## src/rtl/target_pkg.sv

```systemverilog
// Shared types and defaults for the colour-blob target locator.
package target_pkg;

  localparam int IMG_W_DEF     = 320;
  localparam int IMG_H_DEF     = 240;
  localparam int MIN_COUNT_DEF = 64;

  localparam int X_W   = 9;
  localparam int Y_W   = 8;
  localparam int CNT_W = 17;

  typedef enum logic [1:0] {
    IDLE,
    ACCUM,
    REPORT
  } state_t;

  typedef struct packed {
    logic [X_W-1:0] x_min;
    logic [X_W-1:0] x_max;
    logic [Y_W-1:0] y_min;
    logic [Y_W-1:0] y_max;
  } bbox_t;

  // min at all-ones and max at zero, so the first hit sets all four
  localparam bbox_t BBOX_INIT = {
    {X_W{1'b1}}, {X_W{1'b0}},
    {Y_W{1'b1}}, {Y_W{1'b0}}
  };

  function automatic logic [X_W-1:0] mid_x(
    input logic [X_W-1:0] a,
    input logic [X_W-1:0] b
  );
    logic [X_W:0] s;
    s = {1'b0, a} + {1'b0, b};
    return s[X_W:1];
  endfunction

  function automatic logic [Y_W-1:0] mid_y(
    input logic [Y_W-1:0] a,
    input logic [Y_W-1:0] b
  );
    logic [Y_W:0] s;
    s = {1'b0, a} + {1'b0, b};
    return s[Y_W:1];
  endfunction

endpackage

```

## src/rtl/pixel_xy_counter.sv

```systemverilog
// Raster position counter; clear+advance together lands on the
// position after (0,0), since the clearing beat is pixel (0,0).
module pixel_xy_counter
  import target_pkg::*;
#(
  parameter int IMG_W = IMG_W_DEF,
  parameter int IMG_H = IMG_H_DEF
) (
  input  logic           clk,
  input  logic           rst_n,
  input  logic           clear,
  input  logic           advance,
  output logic [X_W-1:0] x,
  output logic [Y_W-1:0] y,
  output logic           last_pixel
);

  localparam logic [X_W-1:0] X_LAST = X_W'(IMG_W - 1);
  localparam logic [Y_W-1:0] Y_LAST = Y_W'(IMG_H - 1);

  logic [X_W-1:0] r_x;
  logic [Y_W-1:0] r_y;
  logic [X_W-1:0] w_xb;
  logic [Y_W-1:0] w_yb;

  always_comb begin
    w_xb = clear ? '0 : r_x;
    w_yb = clear ? '0 : r_y;
  end

  always_ff @(posedge clk or negedge rst_n) begin
    if (!rst_n) begin
      r_x <= '0;
      r_y <= '0;
    end else if (advance) begin
      if (w_xb == X_LAST) begin
        r_x <= '0;
        r_y <= (w_yb == Y_LAST) ? '0 : w_yb + 1'b1;
      end else begin
        r_x <= w_xb + 1'b1;
        r_y <= w_yb;
      end
    end else if (clear) begin
      r_x <= '0;
      r_y <= '0;
    end
  end

  assign x          = r_x;
  assign y          = r_y;
  assign last_pixel = (r_x == X_LAST) && (r_y == Y_LAST);

endmodule

```

## src/rtl/target_locator.sv

```systemverilog
// Per-frame bounding box, centre and pixel count of
// colour-matched pixels in a raster pixel stream.
module target_locator
  import target_pkg::*;
#(
  parameter int IMG_W     = IMG_W_DEF,
  parameter int IMG_H     = IMG_H_DEF,
  parameter int MIN_COUNT = MIN_COUNT_DEF
) (
  input  logic             clk,
  input  logic             rst_n,
  input  logic             pix_valid,
  input  logic             pix_sop,
  input  logic             pix_eop,
  input  logic             is_target,
  output logic             result_valid,
  output logic             target_found,
  output logic [X_W-1:0]   x_min,
  output logic [X_W-1:0]   x_max,
  output logic [X_W-1:0]   x_centre,
  output logic [Y_W-1:0]   y_min,
  output logic [Y_W-1:0]   y_max,
  output logic [Y_W-1:0]   y_centre,
  output logic [CNT_W-1:0] pixel_count,
  output logic             frame_error
);

  localparam logic [CNT_W-1:0] CNT_MAX = '1;
  localparam logic [CNT_W-1:0] MIN_CNT = CNT_W'(MIN_COUNT);
  localparam logic ONE_PIX = (IMG_W == 1) && (IMG_H == 1);

  state_t           r_state;
  logic [CNT_W-1:0] r_cnt;
  bbox_t            r_bb;
  logic             r_full;
  logic             r_ovr;
  logic             r_abort;

  logic [X_W-1:0]   w_x;
  logic [Y_W-1:0]   w_y;
  logic             w_last_c;
  logic             w_sop;
  logic             w_eop_done;
  logic             w_take;
  logic [X_W-1:0]   w_px;
  logic [Y_W-1:0]   w_py;
  logic             w_lastp;
  logic [CNT_W-1:0] w_cnt_n;
  bbox_t            w_bb_n;
  logic             w_full_n;
  logic             w_ovr_n;
  logic             w_abort_n;
  logic             w_found;
  logic             w_err;

  pixel_xy_counter #(
    .IMG_W (IMG_W),
    .IMG_H (IMG_H)
  ) u_xy (
    .clk        (clk),
    .rst_n      (rst_n),
    .clear      (w_sop),
    .advance    (w_take),
    .x          (w_x),
    .y          (w_y),
    .last_pixel (w_last_c)
  );

  assign w_sop = pix_valid & pix_sop;
  assign w_eop_done = pix_valid & pix_eop &
                      (pix_sop | (r_state == ACCUM));
  // sop inside a frame poisons the report of the restarted frame
  assign w_abort_n = w_sop ? (r_state == ACCUM) : r_abort;

  always_comb begin
    w_take   = 1'b0;
    w_px     = w_x;
    w_py     = w_y;
    w_lastp  = w_last_c;
    w_cnt_n  = r_cnt;
    w_bb_n   = r_bb;
    w_full_n = r_full;
    w_ovr_n  = r_ovr;
    if (w_sop) begin
      w_take   = 1'b1;
      w_px     = '0;
      w_py     = '0;
      w_lastp  = ONE_PIX;
      w_cnt_n  = '0;
      w_bb_n   = BBOX_INIT;
      w_full_n = 1'b0;
      w_ovr_n  = 1'b0;
    end else if (r_state == ACCUM && pix_valid) begin
      if (r_full) w_ovr_n = 1'b1;
      else        w_take  = 1'b1;
    end
    if (w_take) begin
      if (is_target) begin
        if (w_cnt_n != CNT_MAX) w_cnt_n = w_cnt_n + 1'b1;
        if (w_px < w_bb_n.x_min) w_bb_n.x_min = w_px;
        if (w_px > w_bb_n.x_max) w_bb_n.x_max = w_px;
        if (w_py < w_bb_n.y_min) w_bb_n.y_min = w_py;
        if (w_py > w_bb_n.y_max) w_bb_n.y_max = w_py;
      end
      if (w_lastp) w_full_n = 1'b1;
    end
  end

  assign w_found = (w_cnt_n >= MIN_CNT);
  assign w_err   = w_ovr_n | w_abort_n;

  always_ff @(posedge clk or negedge rst_n) begin
    if (!rst_n) begin
      r_state      <= IDLE;
      r_cnt        <= '0;
      r_bb         <= BBOX_INIT;
      r_full       <= 1'b0;
      r_ovr        <= 1'b0;
      r_abort      <= 1'b0;
      result_valid <= 1'b0;
      target_found <= 1'b0;
      x_min        <= '0;
      x_max        <= '0;
      x_centre     <= '0;
      y_min        <= '0;
      y_max        <= '0;
      y_centre     <= '0;
      pixel_count  <= '0;
      frame_error  <= 1'b0;
    end else begin
      r_cnt        <= w_cnt_n;
      r_bb         <= w_bb_n;
      r_full       <= w_full_n;
      r_ovr        <= w_ovr_n;
      r_abort      <= w_abort_n;
      result_valid <= w_eop_done;

      unique case (r_state)
        IDLE, REPORT: begin
          if (w_sop) r_state <= pix_eop ? REPORT : ACCUM;
          else       r_state <= IDLE;
        end
        ACCUM: begin
          if (w_eop_done) r_state <= REPORT;
        end
        default: r_state <= IDLE;
      endcase

      // results land on the eop edge so they are visible in REPORT
      if (w_eop_done) begin
        pixel_count  <= w_cnt_n;
        target_found <= w_found;
        frame_error  <= w_err;
        if (w_found) begin
          x_min    <= w_bb_n.x_min;
          x_max    <= w_bb_n.x_max;
          x_centre <= mid_x(w_bb_n.x_min, w_bb_n.x_max);
          y_min    <= w_bb_n.y_min;
          y_max    <= w_bb_n.y_max;
          y_centre <= mid_y(w_bb_n.y_min, w_bb_n.y_max);
        end else begin
          x_min    <= '0;
          x_max    <= '0;
          x_centre <= '0;
          y_min    <= '0;
          y_max    <= '0;
          y_centre <= '0;
        end
      end
    end
  end

endmodule

```

## config.mk

```make
export PLATFORM = asap7
export DESIGN_NAME = target_locator
export DESIGN_NICKNAME = d
export VERILOG_FILES = /design/src/rtl/target_pkg.sv /design/src/rtl/pixel_xy_counter.sv /design/src/rtl/target_locator.sv
export SDC_FILE = /design/constraint.sdc
export NUM_CORES = 1
export LEC_CHECK = 0
export CAP_MARGIN = 20
export CORE_MARGIN = 1.2
export CORE_UTILIZATION = 40
export CORNER = BC
export CTS_CLUSTER_DIAMETER = 8
export DETAILED_ROUTE_END_ITERATION = 8
export DONT_BUFFER_PORTS = 1
export PLACE_DENSITY = 0.58
export SYNTH_ARGS = -nofsm -noshare
export SYNTH_HDL_FRONTEND = slang
export SYNTH_SLANG_ARGS = --single-unit
export TNS_END_PERCENT = 10
```

## constraint.sdc

```tcl
# times in ps, capacitances in fF
create_clock -name clk -period 430 [get_ports clk]
set_clock_uncertainty 15 [all_clocks]
set_input_delay 21.5 -clock clk [delete_from_list [all_inputs] [get_ports clk]]
set_output_delay 21.5 -clock clk [all_outputs]
set_load 3 [all_outputs]
```

; After elaboration in Yosys (flattened, before gate mapping)
; Cells that the tools add are included.
[totals]
inputBits = 6
register_bits = 144
word_cells = 87
[classes]
n_reduce_logical = 4
magnitude_cmp = 5
n_mux = 39
n_eq_ne = 8
n_addsub = 5
bitwise_logic = 5
[op_table]
columns = cell, count
row1 = 34-bit two-way mux, 3
row2 = 8-bit two-way mux, 9
row3 = 9-bit two-way mux, 8
row4 = 17-bit two-way mux, 4
row5 = 9-bit == test (second input constant), 2
row6 = 17-bit by 1-bit adder with 17-bit output (second input constant), 1
row7 = 17-bit by 7-bit greater-or-equal comparator with 1-bit output (second input constant), 1
row8 = 17-bit inequality test (second input constant), 1
row9 = 8-bit == test (second input constant), 2
row10 = 1-bit two-way mux, 11
row11 = 9-bit by 9-bit adder with 10-bit output, 1
row12 = 8-bit by 8-bit adder with 9-bit output, 1
row13 = 9-bit by 1-bit adder with 9-bit output (second input constant), 1
row14 = 9-bit > comparator, 1
row15 = 9-bit < comparator, 1
row16 = 8-bit by 1-bit adder with 8-bit output (second input constant), 1
row17 = 8-bit > comparator, 1
row18 = 8-bit < comparator, 1
row19 = 2-bit two-way mux, 3
row20 = 2-bit one-hot mux with 2 select lines, 1
row21 = 1-bit bitwise AND, 3
row22 = 2-bit by 1-bit == test with 1-bit output (second input constant), 1
row23 = 2-bit == test (second input constant), 1
row24 = 1-bit logical AND, 2
row25 = 4 further kinds, 5

; Depth between registers and ports, before layout
; Gate-level depths: netlist (run 1).
[logic_depth]
word_depth = 8
depth_mapped = 17

; Hierarchy
; From an unflattened synthesis (run 1), not the netlist that was laid out.
[unflattened]
cells_unflattened = 853
hier_area_um2 = 125.957
[modules_own_cells]
columns = mod, area_per_inst_um2, cells_per_inst, n_inst
row1 = target_locator, 109.656, 737, 1
row2 = pixel_xy_counter, 16.300, 116, 1

; Worst setup path after synthesis (run 1)
; Ideal clock, no wire load.
[synth_path]
path_type = register -> register
from = register u_xy.r_y[4], in the netlist u_xy.y[4]
to = register y_centre[6]
setup_ps = 14.7
n_path_buf = 2
path_slack_ps = 8.1
stages_incl_launch_ff = 17
arrival_time_ps = 392.2
period_less_slack_ps = 421.9
t_required_ps = 400.3
cell_sequence = DFFASRHQNx1 BUFx2 INVx1 OA211x2 OA22x2 AOI211x1 OAI21x1 NAND2x1 OA211x2 BUFx2 NAND2x1 FAx1 FAx1 MAJx2 OAI22x1 AND5x1 AO211x2
[synth_rtl]
columns = item, line_no
row1 = start: declaration, pixel_xy_counter.sv:22  ; logic [Y_W-1:0] r_y;
row2 = start signal: assignment, pixel_xy_counter.sv:38  ; r_y <= (w_yb == Y_LAST) ? '0 : w_yb + 1'b1;
row3 = start signal: assignment, pixel_xy_counter.sv:41  ; r_y <= w_yb;
row4 = end signal: assignment, target_locator.sv:160  ; y_centre <= mid_y(w_bb_n.y_min, w_bb_n.y_max);
row5 = end: declaration, target_locator.sv:23  ; output logic [Y_W-1:0] y_centre,

; Final worst setup path (run 1)
[layout_path]
from = register r_cnt[0]
to = register y_centre[6]
[layout_between]
elab_chain_len = 7
[layout_lines]
columns = item, line_no
row1 = start: declaration, target_locator.sv:33  ; logic [CNT_W-1:0] r_cnt;
row2 = start signal: assignment, target_locator.sv:131  ; r_cnt <= w_cnt_n;
row3 = 17-bit two-way mux *, target_locator.sv:84  ; if (w_sop) begin
row4 = 17-bit by 1-bit adder with 17-bit output / 17-bit inequality test (equally long branches), target_locator.sv:99  ; if (w_cnt_n != CNT_MAX) w_cnt_n = w_cnt_n + 1'b1;
row5 = 17-bit two-way mux *, target_locator.sv:99
row6 = 17-bit two-way mux *, target_locator.sv:98  ; if (is_target) begin
row7 = 17-bit two-way mux *, target_locator.sv:97  ; if (w_take) begin
row8 = named net w_cnt_n[9], target_locator.sv:48  ; logic [CNT_W-1:0] w_cnt_n;
row9 = 17-bit by 7-bit greater-or-equal comparator with 1-bit output *, target_locator.sv:109  ; assign w_found = (w_cnt_n >= MIN_CNT);
row10 = 8-bit two-way mux *, target_locator.sv:154  ; if (w_found) begin
; Mark *: on every way through the listed nets, which the timed path passes. The rest lies on a longest branch.
; A chain may end at the register's enable or synchronous reset.

==> run_results.csv, run 1 <==
group,metric,value,unit
cts,cts_buffer_depth,2,
yosys,async_reset_ff_share,100,%
worst_setup_path,critPathKind,"reg2reg",
cts,clockRootBuffer,"BUFx4",
routing,wl_m3,1260,um
timing,rsz0062_at_grt,"false",
routing,ant_nets,0,
grt,track_usage,8.25,%
worst_setup_path,cp-end-kind,"flip-flop",
cts,postCtsSetupBuffers,0,
floorplan,rows,64,
final_layout,drive_above_1_share,29.3,%
worst_setup_path,critical_path.startpoint_type,"flip-flop",
final_layout,area_delta_synth_final,12.4,%
cts,numCtsBuffers,17,
outcome,outcome,"finished, final reports clean",
routing,drt_iter0_drc,294,
grt,grt_pass1_wl,4240,um
cts,cts.sinks,144,
worst_setup_path,crit_path_frequent_cell,"OR5x1",
cts,cts_tree,"done",
timing,setup_viol,0,
routing,wl_m2,1170,um
worst_setup_path,crit_slowest_cell,"DFFASRHQNx1",
timing,report.final.slew_viol_count,0,
hold_path,hold_path_class,"in2reg",
power_and_ir_drop,ir_drop,3.48,mV
worst_setup_path,cp_cell_sequence,"OR5x1 > OR5x1 > NOR3x1 > OR4x1 > OR3x1 > XOR2x2 > NAND2x1 > INVx1 > OA31x2 > AND4x1 > AO221x1 > AO211x2",
routing,vias,8595,
timing,relSlewSlack,35.0,%
routing,drcViolationCount,0,
timing,max_freq,2440,MHz
yosys,synth_cell_types,43,
timing,period_share,95.4,%
worst_setup_path,r2r_start,"r_cnt[0]",
grt,first_global_vias,7558,
routing,dr_wl_m4,246,um
cts,clkTransAtPathRegs,12,ps
hold_path,hold_start,"is_target",
worst_setup_path,worst_path_largest_cell_delay,49,ps
routing,drt-wirelength-per-cell,2.37,um
yosys,synth_cells,849,
floorplan,die-area,403,sq um
yosys,ys_seq_elements,144,
yosys,synth_warnings,1,
final_layout,layout.nets,1021,
flow_run,drv_cap,0,
power_and_ir_drop,powerDensity,12400,nW/um^2
placement,place_congestion,0.560,
timing,min_period,410,ps
cts,insertion_delay,65,ps
worst_setup_path,critPathRequiredTime,463,ps
yosys,syn_area_per_cell,0.147,sq um
grt,gr-total-overflow,0,
timing,tns,0,ps
yosys,ys_seq_area_share,43.6,%
placement,io_buffer_count,0,
power_and_ir_drop,power,1.74,mW
timing,hold_viol,0,
floorplan,ios,77,
power_and_ir_drop,leakage,70.8,nW
routing,first_pass_iters,3,
worst_setup_path,critPathMaxFanout,17,
timing,worstMarginPinSlew,208,ps
routing,routed_wl,2730,um
cts,cts_max_level,4,
placement,dp_hpwl,1870,um
floorplan,fp.dieH,20.1,um
floorplan,coreArea,304,sq um
routing,detail_route.vias_per_cell,7.45,
grt,grt_max_degree,125,
floorplan,start_util,41.1,%
floorplan,die_x,20.1,um
yosys,ys.flop_type,"DFFASRHQNx1",
worst_setup_path,critPathArrivalTime,443,ps
final_layout,antennaDiodeCount,0,
yosys,syn-cell-area,125,sq um
worst_setup_path,crit_path_start,"r_cnt[0]",
routing,routed.top_layer,"M5",
[power by group]
part           total [mW]  internal [mW]  switching (mW)
Sequential          0.461          0.405          0.0568
Combinational       0.790          0.393           0.397
Clock               0.488          0.274           0.213
[layer usage]
| layer | global-route usage, % | vias to the layer above |
|---|---|---|
| M7 | 0 | - |
| M6 | 0 | 0 |
| M5 | 1.85 | 0 |
| M4 | 2.73 | 49 |
| M3 | 15.3 | 459 |
| M2 | 20.7 | 4998 |
| M1 | - | 3089 |
[final timing paths]
kind                            slack [ps]     endpoint  cells after the start
worst max register to register          20  y_centre[6]                     12
min in group asynchronous                7     y_max[5]                      6
worst min-delay path                     3    r_cnt[16]                      5
max in group asynchronous              311     r_bb[11]                      6
worst min register to register          24  y_centre[7]                      1
worst max-delay path                    20  y_centre[6]                     12
[area by class of cell]
cell class	instances	area [sq um]
fillers	1536	164
multi-input cells	516	60.5
flip-flops and latches	144	54.6
tie cells	144	6.30
inverters	137	6.08
repair buffers	52	4.46
clock buffers	21	4.02
well taps	128	3.73
clock inverters	11	0.948
[cells by family (layout without fill, tap and decap cells)]
kind of cell    count (synthesis)  count (layout)  synth area share, %
compound gates                239             239                 24.3
xor+xnor                       52              52                 6.67
fa+ha+maj                      16              16                 1.85
buf+inv                       188             221                 8.05
flops                         144             144                 43.6
other cells                     1             144               0.0350
simple gates                  209             209                 15.4
[cell usage in the layout (no fill, tap or decap), types with 6 or more instances in the layout]
master / instances
OA31x2: 8
AOI21x1: 14
TIEHIx1: 144
INVx1: 135
AOI211x1: 10
BUFx2: 19
OA21x2: 25
AO32x1: 6
XNOR2x2: 33
BUFx10: 16
BUFx3: 32
AO221x1: 17
OAI22x1: 13
OR4x1: 10
OA22x2: 12
NOR2x1: 21
NAND2x1: 30
OR5x1: 6
OAI21x1: 16
XOR2x2: 19
OR2x2: 22
OR3x1: 29
MAJx2: 13
AO21x1: 42
DFFASRHQNx1: 144
AO22x1: 44
AND4x1: 6
AND3x1: 22
AND2x2: 52
OA211x2: 19
[repair_timing]
item	4_1_cts	5_1_grt
hold endpoints to repair	232	3
hold buffers	19	1
endpoints found under the setup margin	0	1
[sequential cells by signal, summed over array words and instances (netlist names)]
| name | cells |
|---|---|
| r_bb | 34 |
| result_valid | 1 |
| x_min | 9 |
| u_xy.y | 8 |
| r_ovr | 1 |
| r_cnt | 17 |
| r_abort | 1 |
| y_min | 8 |
| target_found | 1 |
| y_centre | 8 |
| u_xy.x | 9 |
| y_max | 8 |
| pixel_count | 17 |
| r_state | 2 |
| r_full | 1 |
| x_centre | 9 |
| x_max | 9 |
| frame_error | 1 |
[through the flow]
step                      hold slack [ps]  setup WS (ps)  util, %  cell area, sq um  std cells
after floorplan                     -19.3           8.10        -               131        992
after global placement              -2.55           25.7     44.0               134       1101
final                                2.52           19.7     46.2               141       1153
after detailed placement            -2.54           25.8     44.0               134       1101
after CTS                          0.0440           18.8     46.2               140       1152
after global routing                 1.86           11.7     46.2               141       1153
[worst max-delay path: cells and delay by family (launching register included)]
family | cells | cell delay, ps
compound gates | 3 | 77
flops | 1 | 49
buf+inv | 1 | 11
simple gates | 7 | 201
xor+xnor | 1 | 30
[cell usage after synthesis, types with 2 or more instances]
library cell	number	area share, %
BUFx6f	3	0.35
NAND3x1	2	0.26
AND2x2	52	3.6
FAx1	3	0.49
OR5x1	6	0.56
AO222x2	4	0.56
AO221x1	17	2.0
BUFx3	4	0.28
OA21x2	25	2.0
NAND2x1	31	2.2
OR2x2	22	1.5
AND3x1	22	1.5
INVx1	135	4.7
DFFASRHQNx1	144	44
OR3x1	29	2.0
OA211x2	19	1.8
NOR3x1	5	0.64
XOR2x2	19	2.4
XNOR2x2	33	4.2
OR4x1	10	0.82
AO21x1	42	2.9
OA22x2	12	1.4
NOR2x1	21	1.5
AO32x1	6	0.56
MAJx2	13	1.4
AOI21x1	14	1.3
AND5x1	2	0.19
AOI211x1	10	1.4
OA31x2	8	1.4
AO22x1	44	4.6
AND4x1	6	0.49
OAI21x1	16	1.5
AO211x2	2	0.37
BUFx2	44	2.6
OAI22x1	13	1.5
OA222x2	2	0.28
AOI22x1	3	0.35
Note: power is estimated with default switching activity, not from simulation.
==> run 2, diff against run 1 <==
--- a/config.mk
+++ b/config.mk
@@ -12,7 +12,7 @@
 export CTS_CLUSTER_DIAMETER = 8
 export DETAILED_ROUTE_END_ITERATION = 8
 export DONT_BUFFER_PORTS = 1
-export PLACE_DENSITY = 0.58
+export PLACE_DENSITY = 0.56
 export SYNTH_ARGS = -nofsm -noshare
 export SYNTH_HDL_FRONTEND = slang
 export SYNTH_SLANG_ARGS = --single-unit
==> constraint.sdc (replaced) <==
# times in ps, capacitances in fF
create_clock -name clk -period 410 [get_ports clk]
set_clock_uncertainty 15 [all_clocks]
set_input_delay 20.5 -clock clk [delete_from_list [all_inputs] [get_ports clk]]
set_output_delay 20.5 -clock clk [all_outputs]
set_load 3 [all_outputs]
==> run 2 against run 1 <==
  * Power is 5.1% higher
  * First-iteration DRC count is 39% lower
  * Global-route usage hardly changed
==> run_results.csv, run 2 (synthesis results as in run 1) <==
group,metric,value,unit
outcome,outcome,"finished, final reports clean",
cts,cts_tree,"done",
timing,period_share,97.5,%
worst_setup_path,critPathMaxFanout,28,
floorplan,rows,64,
grt,grt_pass1_wl,4220,um
final_layout,largest_register_ffs,34,
worst_setup_path,rrSetupSlack,16,ps
worst_setup_path,critical_path.startpoint_type,"input port",
power_and_ir_drop,leakage,71.7,nW
cts,cts.sinks,144,
placement,place_congestion,0.548,
power_and_ir_drop,powerDensity,12900,nW/um^2
cts,insertion_delay,64,ps
cts,postCtsSetupBuffers,0,
routing,detail_route.vias_per_cell,7.43,
grt,grt_max_degree,133,
floorplan,coreArea,304,sq um
hold_path,hold_path_depth,3,
routing,routed_wl,2740,um
floorplan,start_util,41.1,%
worst_setup_path,critPathArrivalTime,430,ps
placement,dp_hpwl,1900,um
floorplan,die_x,20.1,um
routing,drcViolationCount,0,
worst_setup_path,crit_path_start,"pix_valid",
timing,rsz0062_at_grt,"false",
placement,io_buffer_count,0,
final_layout,reg_top3,"r_bb x34, pixel_count x17, r_cnt x17",
grt,first_global_vias,7545,
cts,clockRootBuffer,"BUFx4",
timing,report.final.slew_viol_count,0,
cts,cts_buffer_depth,2,
timing,worstMarginPinSlew,207,ps
final_layout,final_cell_mix,"144 x DFFASRHQNx1, 144 x TIEHIx1, 134 x INVx1, 52 x AND2x2, 44 x AO22x1",
routing,vias,8609,
flow_run,drv_cap,0,
hold_path,hold_path_class,"in2reg",
worst_setup_path,critPathKind,"in2reg",
final_layout,regMostFlops,"r_bb",
placement,dp_slack,10.6,ps
timing,hold_viol,0,
timing,worst_slack,10.3,ps
final_layout,antennaDiodeCount,0,
worst_setup_path,cp-end-kind,"flip-flop",
cts,numCtsBuffers,17,
timing,tns,0,ps
floorplan,fp.dieH,20.1,um
floorplan,ios,77,
grt,gr-total-overflow,0,
worst_setup_path,crit_end,"x_centre[5]",
cts,clkTransAtPathRegs,12,ps
cts,cts_max_level,4,
final_layout,stdcell_count,1159,
power_and_ir_drop,power,1.83,mW
final_layout,drive_above_1_share,29.9,%
worst_setup_path,timing.rr.end,"y_centre[4]",
placement,placed_cells,1107,
worst_setup_path,r2r_start,"u_xy.y[6]",
final_layout,area_delta_synth_final,13.0,%
grt,track_usage,8.21,%
floorplan,die-area,403,sq um
routing,drt-wirelength-per-cell,2.36,um
timing,relSlewSlack,35.2,%
power_and_ir_drop,ir_drop,4.43,mV
routing,first_pass_iters,4,
timing,setup_viol,0,
routing,ant_nets,0,
timing,max_freq,2500,MHz
worst_setup_path,critPathRequiredTime,440,ps
final_layout,layout.nets,1027,
routing,drt_iter0_drc,179,
timing,min_period,400,ps
worst_setup_path,reg2reg_depth,15,
## run 2: critical path, stage by stage
cell      delay, ps
BUFx2            14
BUFx2            43
NAND2x1          41
BUFx6f           25
BUFx6f           23
OA21x2           18
OA211x2          21
BUFx3            18
OA211x2          21
AOI211x1         13
AND2x2           25
FAx1             15
INVx1            14
MAJx2            22
MAJx2            24
AO21x1           19
XNOR2x2          20
AO22x1           15
## run 2: per-layer routing
| metal | wire length [um] | GRT usage, % |
|---|---|---|
| M3 | 1270 | 15.0 |
| M7 | 0 | 0 |
| M4 | 235 | 2.70 |
| M2 | 1190 | 20.9 |
| M6 | 0 | 0 |
| M5 | 46 | 1.78 |
## run 2: repair_timing
item | 4_1_cts | 5_1_grt
hold buffers | 19 | 1
hold endpoints to repair | 231 | 2
endpoints found under the setup margin | 0 | 31
## run 2: stage by stage
| step | util (%) | instance area [sq um] | hold slack [ps] |
|---|---|---|---|
| 2_1_floorplan | - | 131 | -20.3 |
| 3_3_place_gp | 44.3 | 135 | -3.48 |
| 3_5_place_dp | 44.3 | 135 | -3.49 |
| 4_1_cts | 46.4 | 141 | 0.881 |
| 5_1_grt | 46.5 | 141 | 1.08 |
| 6_report | 46.5 | 141 | 3.04 |
## run 2: final cells by class
type / instances / area, sq um
clock buffers: 18 / 3.44
clock inverters: 14 / 1.52
fillers: 1594 / 163
inverters: 137 / 6.09
repair buffers: 58 / 5.19
well taps: 128 / 3.73
flip-flops and latches: 144 / 54.6
multi-input cells: 516 / 60.5
tie cells: 144 / 6.30
## run 2: power breakdown
group / switching (mW) / internal [mW]
Sequential: 0.0600 / 0.424
Combinational: 0.422 / 0.427
Clock: 0.238 / 0.257
## run 2: how the worst min path moves through the flow
stage	start	end	slack (ps)
3_3_place_gp	rst_n	r_bb[4]	-3
2_1_floorplan	rst_n	r_bb[10]	-20
4_1_cts	pix_sop	u_xy.x[2]	0.9
6_report	pix_sop	u_xy.x[2]	3
5_1_grt	pix_sop	u_xy.x[2]	1
3_5_place_dp	rst_n	y_min[6]	-3
==> run 3, diff against run 2 <==
--- a/config.mk
+++ b/config.mk
@@ -12,6 +12,7 @@
 export CTS_CLUSTER_DIAMETER = 8
 export DETAILED_ROUTE_END_ITERATION = 8
 export DONT_BUFFER_PORTS = 1
+export MAX_ROUTING_LAYER = M5
 export PLACE_DENSITY = 0.56
 export SYNTH_ARGS = -nofsm -noshare
 export SYNTH_HDL_FRONTEND = slang
==> run 3 against run 2 <==
  * Fmax fell by 0.45%
  * Critical path depth fell by 1
  * Largest cell class unchanged
  * Sequential power barely moved
  * Non-clock buffer count did not move
  * Sequential cell count did not move
  * Design area rose by 0.67%
  * Wire length fell by 0.37%
==> run_results.csv, run 3 (synthesis results as in run 1) <==
group,metric,value,unit
outcome,outcome,"finished, final reports clean",
grt,m2_usage,21.8,%
final_layout,area_delta_synth_final,13.7,%
worst_setup_path,critPathMaxFanout,28,
routing,routed_wl,2730,um
flow_run,drv_cap,0,
final_layout,drive_above_1_share,29.9,%
grt,track_usage,10.8,%
timing,relSlewSlack,28.4,%
routing,vias,8537,
cts,cts_tree,"done",
hold_path,hold_path_class,"in2reg",
grt,first_global_vias,7619,
worst_setup_path,critPathArrivalTime,431,ps
cts,clkTransAtPathRegs,13,ps
worst_setup_path,crit_slowest_cell,"BUFx2",
final_layout,final_util,46.8,%
cts,cts_buffer_depth,2,
worst_setup_path,critPathRequiredTime,440,ps
final_layout,final_cell_mix,"144 x DFFASRHQNx1, 144 x TIEHIx1, 134 x INVx1, 52 x AND2x2, 44 x AO22x1",
cts,postCtsSetupBuffers,0,
routing,drt_iter0_drc,238,
placement,dp_hpwl,1890,um
cts,numCtsBuffers,17,
timing,period_share,97.9,%
timing,worst_slack,8.54,ps
routing,drt-wirelength-per-cell,2.35,um
hold_path,holdPathEnd,"r_state[1]",
grt,use_m4,2.35,%
routing,first_pass_iters,4,
final_layout,largest_register_ffs,34,
worst_setup_path,worst_path_largest_cell_delay,42,ps
worst_setup_path,critPathKind,"in2reg",
worst_setup_path,cp-end-kind,"flip-flop",
worst_setup_path,reg2reg_depth,15,
timing,setup_viol,0,
timing,max_freq,2490,MHz
timing,worstMarginPinSlew,229,ps
worst_setup_path,timing.rr.end,"x_centre[5]",
hold_path,hold_path_depth,6,
hold_path,hold_start,"pix_eop",
power_and_ir_drop,ir_drop,4.69,mV
timing,min_period,401,ps
grt,grt_pass1_wl,4270,um
grt,gr-total-overflow,0,
floorplan,die-area,403,sq um
worst_setup_path,critical_path.startpoint_type,"input port",
grt,grt_busiest_layer,"M2",
worst_setup_path,cp_cell_sequence,"BUFx2 > BUFx2 > NAND2x1 > BUFx6f > BUFx6f > OA21x2 > AND4x1 > AO221x1 > OAI22x1 > AND2x2 > FAx1 > INVx1 > MAJx2 > MAJx2 > AO21x1 > XNOR2x2 > AO22x1",
routing,drcViolationCount,0,
power_and_ir_drop,power,1.86,mW
grt,grt_max_degree,134,
final_layout,layout.nets,1027,
routing,wl_m2,1230,um
placement,place_congestion,0.597,
cts,clockRootBuffer,"BUFx4",
floorplan,die_x,20.1,um
power_and_ir_drop,powerDensity,13100,nW/um^2
power_and_ir_drop,leakage,72.0,nW
final_layout,reg_top3,"r_bb x34, pixel_count x17, r_cnt x17",
routing,wl_m3,1230,um
routing,dr_wl_m4,217,um
timing,hold_viol,0,
floorplan,ios,77,
cts,cts.sinks,144,
timing,fin_hold_ws,4.11,ps
floorplan,fp.dieH,20.1,um
routing,ant_nets,0,
timing,report.final.slew_viol_count,0,
floorplan,coreArea,304,sq um
timing,rsz0062_at_grt,"false",
routing,detail_route.vias_per_cell,7.37,
grt,gr-usage-m3,14.9,%
placement,io_buffer_count,0,
worst_setup_path,r2r_start,"u_xy.x[4]",
final_layout,antennaDiodeCount,0,
floorplan,rows,64,
floorplan,start_util,41.1,%
final_layout,regMostFlops,"r_bb",
placement,dp_slack,11.8,ps
cts,insertion_delay,64,ps
worst_setup_path,rrSetupSlack,16,ps
cts,cts_max_level,4,
## run 3: metal layers
| layer | part of all wire (%) | up-vias |
|---|---|---|
| M1 | - | 3101 |
| M2 | 45 | 4964 |
| M3 | 45 | 431 |
| M4 | 8.0 | 41 |
| M5 | 2.0 | 0 |
| M6 | 0 | 0 |
| M7 | 0 | - |
## run 3: worst max-delay path, delay by kind of cell
family	cells	cell delay [ps]
buffers and inverters	5	117
xor gates and xnor gates	1	20
adders and majority gates	3	62
AOI/OAI and AO/OA	5	103
and+or+nand+nor	3	88
## run 3: worst max path at each step
stage | slack [ps] | depth (start not counted) | endpoint | from
6_report | 9 | 17 | x_centre[5] | pix_valid
5_1_grt | 0.3 | 18 | x_centre[5] | pix_valid
4_1_cts | 9 | 11 | x_centre[6] | r_cnt[0]
3_5_place_dp | 12 | 11 | x_centre[6] | r_cnt[0]
3_3_place_gp | 12 | 11 | x_centre[6] | r_cnt[0]
2_1_floorplan | -0.2 | 16 | y_centre[6] | u_xy.y[2]
## run 3: layout make-up
cell class,instances,area [sq um]
Tap cell,128,3.73
Clock inverter,14,2.30
Clock buffer,18,3.60
Multi-Input combinational cell,516,60.5
Fill cell,1605,162
Sequential cell,144,54.6
Timing Repair Buffer,58,5.19
Tie cell,144,6.30
Inverter,137,6.09
## run 3: where the power goes
| part | switching, mW | total, mW | internal, mW |
|---|---|---|---|
| Sequential | 0.0600 | 0.484 | 0.424 |
| Combinational | 0.423 | 0.850 | 0.427 |
| Clock | 0.250 | 0.524 | 0.274 |
| Total | 0.732 | 1.86 | 1.12 |
## run 3: per-stage QoR
step           instances  setup TNS [ps]  cell area (sq um)
2_1_floorplan        992          -0.200                131
3_5_place_dp        1107               0                135
4_1_cts             1159               0                142
5_1_grt             1159               0                142
6_report            1159               0                142
3_3_place_gp        1107               0                135
## run 3: timing repair
item                       in CTS  in global routing
hold endpoints to repair      230                  0
hold buffers                   20                  0
setup endpoints to repair       0                 20
